### config.mk
export PLATFORM = ihp-sg13g2
export DESIGN_NAME = uart_rx_buffer
export DESIGN_NICKNAME = d
export VERILOG_FILES = /design/src/rtl/uart_rx_buffer.sv
export SDC_FILE = /design/constraint.sdc
export NUM_CORES = 1
export LEC_CHECK = 0
export BUFFER_PORTS_ARGS = -buffer_cell sg13g2_buf_1
export CAP_MARGIN = 0
export CORE_MARGIN = 18
export CORE_UTILIZATION = 51
export CTS_CLUSTER_DIAMETER = 100
export CTS_CLUSTER_SIZE = 4
export DETAILED_ROUTE_END_ITERATION = 6
export MAX_ROUTING_LAYER = Metal4
export PLACE_DENSITY_LB_ADDON = 0.05
export SLEW_MARGIN = 20
export SYNTH_ARGS = -nofsm -noshare
export SYNTH_HDL_FRONTEND = slang
export SYNTH_SLANG_ARGS = --single-unit
### constraint.sdc
create_clock -name clk -period 2.9 [get_ports clk]
set_input_delay 0.29 -clock clk [delete_from_list [all_inputs] [get_ports clk]]
set_output_delay 0.29 -clock clk [all_outputs]
set_load 0.01 [all_outputs]
### src/rtl/uart_rx_buffer.sv
// Receive FIFO behind the UART receiver: stores {broke, data} per frame, registered read
// port, sticky overflow flag and saturating framing-error counter.
module uart_rx_buffer #(
    parameter int DATA_W = 7,
    parameter int DEPTH  = 8,
    parameter int ERR_W  = 8
) (
    input  logic                       clk,
    input  logic                       rst,
    input  logic [DATA_W-1:0]          rx_data,
    input  logic                       rx_valid,
    input  logic                       rx_broke,
    input  logic                       rd_en,
    input  logic                       clr_stat,
    output logic [DATA_W-1:0]          rd_data,
    output logic                       rd_err,
    output logic                       rd_valid,
    output logic                       empty,
    output logic                       full,
    output logic [$clog2(DEPTH):0]     count,
    output logic                       overflow,
    output logic [ERR_W-1:0]           err_count
);

    localparam int PTR_W = $clog2(DEPTH);
    localparam int CNT_W = PTR_W + 1;

    logic [DATA_W:0]  mem [DEPTH];
    logic [PTR_W-1:0] wr_ptr;
    logic [PTR_W-1:0] rd_ptr;
    logic             rd_accept;
    logic             wr_accept;
    logic             drop;
    logic             err_event;

    assign empty = (count == '0);
    assign full  = (count == CNT_W'(DEPTH));

    // A read frees the slot in the same cycle, so a full FIFO still takes a write then.
    // Reads require a stored entry, which rules out fall-through when empty.
    assign rd_accept = rd_en && !empty;
    assign wr_accept = rx_valid && (!full || rd_accept);
    assign drop      = rx_valid && !wr_accept;
    assign err_event = rx_valid && rx_broke;

    always_ff @(posedge clk) begin
        if (wr_accept) begin
            mem[wr_ptr] <= {rx_broke, rx_data};
        end
    end

    always_ff @(posedge clk) begin
        if (rst) begin
            wr_ptr   <= '0;
            rd_ptr   <= '0;
            count    <= '0;
            rd_valid <= 1'b0;
            rd_data  <= '0;
            rd_err   <= 1'b0;
        end else begin
            rd_valid <= rd_accept;
            if (wr_accept) begin
                wr_ptr <= wr_ptr + PTR_W'(1);
            end
            if (rd_accept) begin
                {rd_err, rd_data} <= mem[rd_ptr];
                rd_ptr            <= rd_ptr + PTR_W'(1);
            end
            if (wr_accept && !rd_accept) begin
                count <= count + CNT_W'(1);
            end else if (rd_accept && !wr_accept) begin
                count <= count - CNT_W'(1);
            end
        end
    end

    // Clear takes priority over a same-cycle drop or framing error.
    always_ff @(posedge clk) begin
        if (rst || clr_stat) begin
            overflow  <= 1'b0;
            err_count <= '0;
        end else begin
            if (drop) begin
                overflow <= 1'b1;
            end
            if (err_event && (err_count != {ERR_W{1'b1}})) begin
                err_count <= err_count + ERR_W'(1);
            end
        end
    end

endmodule

### ihp-sg13g2_excerpts/config.mk
# Excerpt of ihp-sg13g2/config.mk
# A value set with ?= is a default, which the design's own settings replace.
export DONT_USE_CELLS += \
sg13g2_lgcp_1 \
sg13g2_sighold \
sg13g2_slgcp_1 \
sg13g2_dfrbp_2
export CORE_MARGIN ?= 17.5
export PLACE_DENSITY ?= 0.65
export MIN_ROUTING_LAYER    ?= Metal2
export MAX_ROUTING_LAYER    ?= Metal5
### ihp-sg13g2_excerpts/tech.lef
# Excerpt of ihp-sg13g2/lef/sg13g2_tech.lef
LAYER Metal2
  TYPE ROUTING ;
  DIRECTION VERTICAL ;
  PITCH 0.48 ;
  WIDTH 0.20 ;
END Metal2
LAYER Metal3
  TYPE ROUTING ;
  DIRECTION HORIZONTAL ;
  PITCH 0.42 ;
  WIDTH 0.20 ;
END Metal3
LAYER Metal4
  TYPE ROUTING ;
  DIRECTION VERTICAL ;
  PITCH 0.48 ;
  WIDTH 0.20 ;
END Metal4
LAYER Metal5
  TYPE ROUTING ;
  DIRECTION HORIZONTAL ;
  PITCH 0.42 ;
  WIDTH 0.20 ;
END Metal5
# Excerpt of ihp-sg13g2/lef/sg13g2_stdcell.lef
SITE CoreSite
  CLASS CORE ;
  SIZE 0.48 BY 3.78 ;
END CoreSite
### ihp-sg13g2_excerpts/setRC.tcl
# Excerpt of ihp-sg13g2/setRC.tcl
# Resistance in kohm and capacitance in pF, per um of wire. Final timing uses extracted values instead.
set_layer_rc -layer Metal2 -resistance 2.53519E-03 -capacitance 1.69121E-04
set_layer_rc -layer Metal3 -resistance 1.54329E-03 -capacitance 1.82832E-04
set_layer_rc -layer Metal4 -resistance 6.31424E-04 -capacitance 1.66454E-04
set_layer_rc -layer Metal5 -resistance 6.84051E-04 -capacitance 8.57431E-05
set_wire_rc -signal -resistance 2.07259E-03 -capacitance 1.73072E-04
set_wire_rc -clock -resistance 2.48603E-03 -capacitance 1.44812E-04
### ihp-sg13g2_excerpts/cells.lib
/* Excerpt of the cell library that the flow read, with its values unchanged. It holds, for a
   selection of cell families, the type with the most total area after synthesis (run 1). Some cells
   of the worst setup path after synthesis (run 1) are included. Delay tables are given for some
   arcs of that path, cut to the rows and columns near its slews and loads. The other tables are
   samples, cut to their first index points. Other cells, attributes and tables are omitted. */
/* ihp-sg13g2/lib/sg13g2_stdcell_typ_1p20V_25C.lib */
library (sg13g2_stdcell_typ_1p20V_25C) {
  delay_model : table_lookup;
  capacitive_load_unit (1,pf);
  leakage_power_unit : "1pW";
  time_unit : "1ns";
  voltage_unit : "1V";
  input_threshold_pct_fall : 50;
  input_threshold_pct_rise : 50;
  nom_temperature : 25;
  nom_voltage : 1.2;
  output_threshold_pct_fall : 50;
  output_threshold_pct_rise : 50;
  slew_lower_threshold_pct_fall : 20;
  slew_lower_threshold_pct_rise : 20;
  slew_upper_threshold_pct_fall : 80;
  slew_upper_threshold_pct_rise : 80;
  operating_conditions (sg13g2_stdcell_typ_1p20V_25C) {
    process : 1;
    temperature : 25;
    voltage : 1.2;
  }
  lu_table_template (TIMING_DELAY_7x7ds1) {
    variable_1 : input_net_transition;
    variable_2 : total_output_net_capacitance;
  }
  power_lut_template (passive_POWER_7x1ds1) {
    variable_1 : input_transition_time;
  }
  cell (sg13g2_a21oi_1) {
    area : 9.072;
    cell_leakage_power : 114.477;
    pin (Y) {
      direction : "output";
      function : "!((A1*A2)+B1)";
    }
    pin (A1) {
      direction : "input";
      capacitance : 0.00301392;
    }
    pin (A2) {
      direction : "input";
      capacitance : 0.00304949;
    }
    pin (B1) {
      direction : "input";
      capacitance : 0.00287829;
    }
  }
  cell (sg13g2_buf_4) {
    area : 14.5152;
    pin (X) {
      direction : "output";
      function : "A";
      timing () {
        related_pin : "A";
        timing_sense : positive_unate;
        timing_type : combinational;
        cell_rise (TIMING_DELAY_7x7ds1) {
          index_1 ("0.0186, 0.0966");
          index_2 ("0.001, 0.0936, 0.156");
          values ( \
            "0.0708627, 0.146472, 0.190494", \
            "0.112562, 0.189354, 0.233147" \
          );
        }
      }
    }
    pin (A) {
      direction : "input";
      capacitance : 0.00370215;
    }
  }
  cell (sg13g2_dfrbpq_1) {
    area : 48.9888;
    cell_leakage_power : 510.516;
    pin (Q) {
      direction : "output";
      function : "IQ";
      timing () {
        related_pin : "CLK";
        timing_sense : non_unate;
        timing_type : rising_edge;
        cell_fall (TIMING_DELAY_7x7ds1) {
          index_1 ("0.0186, 0.0966");
          index_2 ("0.0234, 0.039");
          values ( \
            "0.209118, 0.243731", \
            "0.246853, 0.281603" \
          );
        }
      }
    }
    pin (CLK) {
      direction : "input";
      capacitance : 0.00276968;
      internal_power () {
        rise_power (passive_POWER_7x1ds1) {
          index_1 ("0.0186, 0.0966");
          values ( \
            "0.0110468, 0.0106605" \
          );
        }
      }
    }
    pin (D) {
      direction : "input";
      capacitance : 0.00141962;
    }
    pin (RESET_B) {
      direction : "input";
      capacitance : 0.00508666;
    }
    ff (IQ,IQN) {
      clear : "RESET_B'";
      clocked_on : "CLK";
      next_state : "D";
    }
  }
  cell (sg13g2_mux2_1) {
    area : 18.144;
    cell_leakage_power : 246.339;
    pin (X) {
      direction : "output";
      function : "(!S*A0)+(S*A1)";
    }
    pin (A0) {
      direction : "input";
      capacitance : 0.00278055;
    }
    pin (A1) {
      direction : "input";
      capacitance : 0.00288461;
    }
    pin (S) {
      direction : "input";
      capacitance : 0.00505031;
    }
  }
  cell (sg13g2_nand2b_2) {
    area : 14.5152;
    pin (Y) {
      direction : "output";
      function : "!(!A_N*B)";
      timing () {
        related_pin : "A_N";
        timing_sense : positive_unate;
        timing_type : combinational;
        cell_fall (TIMING_DELAY_7x7ds1) {
          index_1 ("0.0186, 0.0966");
          index_2 ("0.001, 0.0468");
          values ( \
            "0.0842136, 0.188233", \
            "0.122387, 0.226631" \
          );
        }
      }
    }
    pin (A_N) {
      direction : "input";
      capacitance : 0.00219968;
    }
    pin (B) {
      direction : "input";
      capacitance : 0.00561566;
    }
  }
  cell (sg13g2_nor2_1) {
    area : 7.2576;
    cell_leakage_power : 82.9235;
    pin (Y) {
      direction : "output";
      function : "!(A+B)";
    }
    pin (A) {
      direction : "input";
      capacitance : 0.00304068;
    }
    pin (B) {
      direction : "input";
      capacitance : 0.00291906;
    }
  }
  cell (sg13g2_or4_2) {
    area : 16.3296;
    pin (X) {
      direction : "output";
      function : "(A+B+C+D)";
      timing () {
        related_pin : "D";
        timing_sense : positive_unate;
        timing_type : combinational;
        cell_fall (TIMING_DELAY_7x7ds1) {
          index_1 ("0.0186, 0.0966");
          index_2 ("0.001, 0.0468, 0.078");
          values ( \
            "0.18682, 0.292203, 0.337581", \
            "0.212708, 0.317836, 0.363231" \
          );
        }
      }
    }
    pin (A) {
      direction : "input";
      capacitance : 0.00256792;
    }
    pin (B) {
      direction : "input";
      capacitance : 0.00249513;
    }
    pin (C) {
      direction : "input";
      capacitance : 0.0024635;
    }
    pin (D) {
      direction : "input";
      capacitance : 0.00237806;
    }
  }
}
; The excerpt's cells in the synthesized netlist (run 1)
[synth_cells_by_type]
columns = lib_cell, n, total_area_um2
row1 = dfrbpq_1, 92, 4507.0
row2 = mux2_1, 67, 1215.6
row3 = a21oi_1, 27, 244.9
row4 = nor2_1, 21, 152.4
row5 = buf_4, 9, 130.6
row6 = or4_2, 2, 32.7
row7 = nand2b_2, 1, 14.5
row8 = other types (25), 125, 1754.5
row9 = all cells, 344, 8052.3

; Slew, load and delay along the worst setup path after synthesis (run 1)
; Ideal clock, no wire load.
[synth_path_start]
path_kind = flip-flop to flip-flop
launch_clock_arrival_ns = 0.0000
[synth_arcs]
columns = lib_cell, pins, edges, input_slew_ns, load_cap_pF, arc_delay_ns
row1 = dfrbpq_1, CLK to Q, rise to fall, 0.0000, 0.0268, 0.2076
row2 = buf_16, A to X, fall to fall, 0.0887, 0.0274, 0.1012
row3 = nand2b_2, A_N to Y, fall to fall, 0.0235, 0.0081, 0.1028
row4 = or4_2, D to X, fall to fall, 0.0558, 0.0133, 0.2275
row5 = buf_8, A to X, fall to fall, 0.0695, 0.0280, 0.0969
row6 = nand4_1, C to Y, fall to rise, 0.0277, 0.0039, 0.0455
row7 = buf_4, A to X, rise to rise, 0.0514, 0.0408, 0.1211
row8 = mux2_1, S to X, rise to fall, 0.0578, 0.0014, 0.1566
[synth_capture]
t_arrival_ns = 1.0591
required_ns = 2.7783
slack_ns = 1.7192

==> impl_metrics.csv, run 1 <==
group,metric,value,unit
drt,drt_iter0_drc,131,
critical_path,cp-start-kind,"register",
critical_path,worstPathRequired,3120,ps
status,violations,"fanout limit",
synth,synth_area_leaders,"dfrbpq_1 (56%), mux2_1 (15%), mux4_1 (7.6%)",
floorplan,die-height,162,um
timing,fin_crit_sh,0.525,
timing,max_slew_margin,0.684,
timing,drv_fanout,1,
cts,cts_setup_buffers,0,
synth,synthSimpleGateAreaFrac,0.0991,
final_layout,fill_cells,782,
drt,antenna_left,0,
drt,wl_per_cell,26.5,um
drt,vias,2840,
timing,fmaxAchievable,0.656,GHz
critical_path,slowest_stage,"nand4_1",
cts,root_buffer,"buf_4",
timing,clock_skew,4.85,ps
timing,hold_violations,0,
timing,setup_tns,0,ps
cts,cts_sinks,92,
critical_path,worst-setup-path-type,"register to register",
floorplan,num_rows,33,
worst_hold_path,hold_depth,4,
floorplan,pin_count,37,
floorplan,tapCellCount,0,
critical_path,path_buf_inv,0,
placed_design,port-buffer-count,36,
synth,ys_seq_area_frac,0.560,
placed_design,dp.cells,464,
status,status,"complete, but fails checks",
floorplan,die_area,26100,um2
power_and_ir_drop,powerDensity,329,nW/um2
critical_path,reg2regPathDepth,4,
placed_design,gp_congestion,0.568,
grt,grt_overflow,0,
synth,yosys_register_bits,92,
floorplan,start_util,0.515,
final_layout,stdcell_count,485,
critical_path,crit_family,"simple AND/OR/NAND/NOR gates",
worst_hold_path,min_path_type,"input port to register",
cts,cts_resized,0,
critical_path,path_depth,4,
timing,final.min_clock_period,1520,ps
timing,whs,221,ps
timing,rsz0062_at_grt,"false",
cts,clk_pin_slew_worst_paths,40,ps
critical_path,arrival,1740,ps
cts,htreeDepth,4,
timing,slew_viol_final,0,
drt,drc,0,
critical_path,crit_path_end_kind,"register",
drt,wl,12900,um
cts,cts_hold_buf,0,
drt,drtPass1Iterations,4,
synth,avgSynthCellArea,23.4,um2
synth,synthCells,344,
grt,grt_use_total,0.0976,
final_layout,finalNetCount,496,
critical_path,crit_path_max_incr_delay,660,ps
power_and_ir_drop,vdd_drop_max,4.82,mV
drt,viasPerCell,5.86,
final_layout,area_delta_synth_final,13.7,%
synth,synthMuxAreaShare,0.227,
synth,synth_compound_area_frac,0.0548,
synth,ys_warn_count,1,
timing,max_slew.worst_pin.slew,793,ps
cts,clock_latency,340,ps
cts,clk_path_buf_depth,2,
synth,synthXorXnorAreaFrac,0.00901,
cts,cts_tree,"built",
synth,synth.top_cell.area_share,0.560,
grt,grt_pass1_wl,20400,um
synth,syn-cell-area,8050,um2
critical_path,crit_fanout,8,
final_layout,drive_gt1_frac,0.0474,
synth,synth_area_leader_cell,"dfrbpq_1",
final_layout,diodes,0,
cts,cts_made_buffers,17,
grt,grt_pass1_vias,3027,
synth,yosysUniqueCellTypes,32,
floorplan,fp.coreArea,15600,um2
power_and_ir_drop,leakagePower,456,nW
timing,setup_viol,0,
power_and_ir_drop,finalPower,3.01,mW
floorplan,die_w,162,um
grt,antenna_found_initial,0,
critical_path,worstPathCellList,"nand2b_2 > or4_2 > nand4_1 > mux2_1",
placed_design,hpwlAfterDp,9540,um
run,cap_violations,0,
grt,grt_max_degree,17,
synth,synth_comb_area_leader,"multiplexers",
[worst register-to-register path: cells and delay by family, from the launching register on]
family        cells  stage delay, ps
flops             1             230
mux               1             270
simple gates      3             910
[area by class of cell]
type	instances	area (um2)	share of cell area
Timing Repair Buffer	56	406	0.0444
Tie cell	92	668	0.0729
Clock inverter	4	21.8	0.00238
Clock buffer	17	392	0.0428
Inverter	5	27.2	0.00297
Sequential cell	92	4510	0.492
Multi-Input combinational cell	219	3140	0.343
[registers in the layout, indices dropped and copies added, names as in the netlist]
signal and count:
count 4, rd_valid 1, rd_err 1, mem 64, rd_data 7, wr_ptr 3, err_count 8, rd_ptr 3
overflow 1
[cells in the mapped netlist]
master,instances
buf_1,8
and2_1,6
nand4_1,7
a21oi_1,27
nand3_1,12
or4_1,1
nand3b_1,1
or2_1,1
xor2_1,3
nor3_1,4
and4_1,3
o21ai_1,14
nand2b_2,1
nand2b_1,5
nor2_1,21
buf_4,9
buf_2,5
tiehi,1
dfrbpq_1,92
nor2b_1,15
or4_2,2
a221oi_1,2
mux4_1,16
a21oi_2,1
inv_1,5
mux2_1,67
a21o_1,2
buf_16,1
and4_2,2
xnor2_1,2
buf_8,4
nand2_1,4
[stage by stage]
stage | area [um2] | utilization | setup WS (ps)
5_1_grt | 9160 | 0.586 | 1220
2_1_floorplan | 8710 | - | 1720
3_3_place_gp | 8750 | 0.560 | 1330
6_report | 9160 | 0.586 | 1380
3_5_place_dp | 8750 | 0.560 | 1330
4_1_cts | 9160 | 0.586 | 1320
[metal layers]
| layer | GRT usage | routed length, um | vias to the layer above |
|---|---|---|---|
| Metal5 | - | 0 | - |
| Metal1 | - | - | 1515 |
| Metal2 | 0.171 | 6600 | 1298 |
| Metal4 | 0 | 126 | 0 |
| Metal3 | 0.116 | 6130 | 27 |
[power breakdown]
group	internal (mW)	total, mW	switching (mW)
sequential	1.93	2.00	0.0646
clock	0.420	0.735	0.314
combinational	0.168	0.280	0.111
total	2.52	3.01	0.490
[kinds of logic (layout without fill, tap and decap cells)]
group,count (synthesis),in the layout
AO/OA/AOI/OAI,46,46
XOR/XNOR,5,5
buffers and inverters,32,82
flip-flops,92,92
multiplexers,83,83
other,1,92
AND/OR/NAND/NOR,85,85
[placed cells by master (no fill, tap or decap), types with 3 or more instances in the layout]
cell,count
a21oi_1,27
and2_1,6
and4_1,3
buf_1,56
buf_8,16
dfrbpq_1,92
inv_1,9
mux2_1,67
mux4_1,16
nand2_1,4
nand2b_1,5
nand3_1,12
nand4_1,7
nor2_1,21
nor2b_1,15
nor3_1,4
o21ai_1,14
tiehi,92
xor2_1,3
[final timing paths]
kind                            slack [ps]                   endpoint             startpoint
worst max register to register        1380        mem[3][3]$_DFFE_PP_  count[0]$_SDFFE_PP0P_
worst min register to register         280      overflow$_SDFFE_PP0P_  overflow$_SDFFE_PP0P_
worst max-delay path                  1380        mem[3][3]$_DFFE_PP_  count[0]$_SDFFE_PP0P_
worst min-delay path                   220  err_count[6]$_SDFFE_PP0P_               clr_stat
Note: power is estimated with default switching activity, not from simulation.
==> inputs of run 2 (changes only) <==
Clock period 2.9 ns to 1.4 ns, I/O delays scaled along.
==> impl_metrics.csv, run 2 (same netlist as run 1, synthesis figures left out) <==
group,metric,value,unit
cts,cts_setup_buffers,0,
timing,drv_fanout,1,
drt,vias,2839,
final_layout,final_util,0.594,
final_layout,diodes,0,
timing,setup_tns,0,ps
cts,root_buffer,"buf_4",
power_and_ir_drop,powerDensity,669,nW/um2
cts,clock_latency,330,ps
final_layout,area_delta_synth_final,15.2,%
cts,cts_tree,"built",
timing,rsz0062_at_grt,"false",
cts,cts_hold_buf,0,
final_layout,stdcell_count,498,
floorplan,start_util,0.515,
drt,drc,0,
status,status,"complete, but fails checks",
cts,cts_sinks,92,
drt,drt_iter0_drc,107,
timing,slew_viol_final,0,
grt,antenna_found_initial,0,
timing,max_slew_margin,0.736,
final_layout,finalNetCount,509,
placed_design,hpwlAfterDp,9020,um
final_layout,drive_gt1_frac,0.0663,
grt,grt_pass1_vias,3084,
drt,antenna_left,0,
cts,cts_made_buffers,17,
power_and_ir_drop,finalPower,6.21,mW
floorplan,num_rows,33,
grt,grt_overflow,0,
power_and_ir_drop,leakagePower,442,nW
critical_path,r2r_slack,100,ps
final_layout,regMostFlops,"mem",
placed_design,port-buffer-count,36,
critical_path,arrival,1510,ps
floorplan,pin_count,37,
critical_path,worstPathCellList,"nand2b_2 > or4_2 > buf_1 > buf_1 > and4_2 > mux2_1",
floorplan,die_w,162,um
timing,setup_viol,0,
power_and_ir_drop,vdd_drop_max,7.32,mV
critical_path,slowest_stage,"and4_2",
timing,clock_skew,5.47,ps
grt,grt_pass1_wl,20000,um
run,cap_violations,0,
placed_design,gp_congestion,0.567,
timing,fin_crit_sh,0.930,
floorplan,tapCellCount,0,
critical_path,crit_path_end_kind,"register",
drt,viasPerCell,5.70,
cts,clk_path_buf_depth,2,
timing,finalWorstSetupSlack,98.7,ps
critical_path,worstPathRequired,1610,ps
grt,grt_max_degree,17,
drt,drtPass1Iterations,4,
timing,max_slew.worst_pin.slew,663,ps
timing,hold_violations,0,
drt,wl,12200,um
floorplan,fp.coreArea,15600,um2
critical_path,crit_fanout,8,
drt,wl_per_cell,24.6,um
grt,grt_use_total,0.0947,
cts,cts_resized,0,
timing,fmaxAchievable,0.768,GHz
final_layout,final_cell_mix,"dfrbpq_1 (92), tiehi (92), mux2_1 (67)",
placed_design,place_worst_setup_slack,29.7,ps
cts,clk_pin_slew_worst_paths,30,ps
cts,htreeDepth,4,
worst_hold_path,min_path_type,"input port to register",
final_layout,reg_top3,"mem (64), err_count (8), rd_data (7)",
final_layout,largest_register_ffs,64,
critical_path,cp_common_cell,"buf_1",
floorplan,die_area,26100,um2
timing,final.min_clock_period,1300,ps
floorplan,die-height,162,um
status,violations,"fanout limit",
critical_path,cp-start-kind,"register",
placed_design,dp.cells,477,
critical_path,worst-setup-path-type,"register to register",
critical_path,crit_path_max_incr_delay,330,ps
==> run 2: cell count changes in the layout (fill, tap and decap cells not counted) <==
cell | before | now
buf_4 | 1 | 2
buf_2 | 0 | 7
buf_1 | 56 | 61
and4_1 | 3 | 1
and4_2 | 2 | 4
==> run 2: final cells by class <==
type	count	area, um2
repair buffers	69	521
fillers	808	6350
clock inverters	4	21.8
flip-flops and latches	92	4510
tie cells	92	668
inverters	5	27.2
multi-input cells	219	3140
clock buffers	17	392
==> run 2: per-layer routing <==
layer / wire length [um] / vias to the layer above / GRT usage
Metal1: - / 1545 / -
Metal2: 6350 / 1258 / 0.166
Metal3: 5750 / 36 / 0.113
Metal4: 145 / 0 / 0.000524
Metal5: 0 / - / -
==> run 2: power by group <==
part,switching [mW],internal (mW)
Clock,0.634,0.869
Sequential,0.113,4.00
Combinational,0.232,0.354
==> run 2: metrics by stage <==
stage	instance area [um2]	hold WS, ps
6_report	9280	34.4
5_1_grt	9280	27.6
4_1_cts	9270	22.9
3_5_place_dp	8860	280
3_3_place_gp	8860	272
2_1_floorplan	8710	269
==> run 2: path summary, 6_finish.rpt <==
check / endpoint / start / depth (start not counted)
worst max-delay path: mem[1][4]$_DFFE_PP_ / count[0]$_SDFFE_PP0P_ / 6
worst min-delay path: wr_ptr[0]$_SDFFE_PP0P_ / rst / 2
worst max register to register: mem[1][4]$_DFFE_PP_ / count[0]$_SDFFE_PP0P_ / 6
worst min register to register: overflow$_SDFFE_PP0P_ / overflow$_SDFFE_PP0P_ / 2
==> run 2: worst max-delay path, delay by kind of cell (launching register included) <==
kind | cells | cell delay, ps
muxes | 1 | 210
DFF | 1 | 180
and+or+nand+nor | 3 | 520
buffers and inverters | 2 | 270
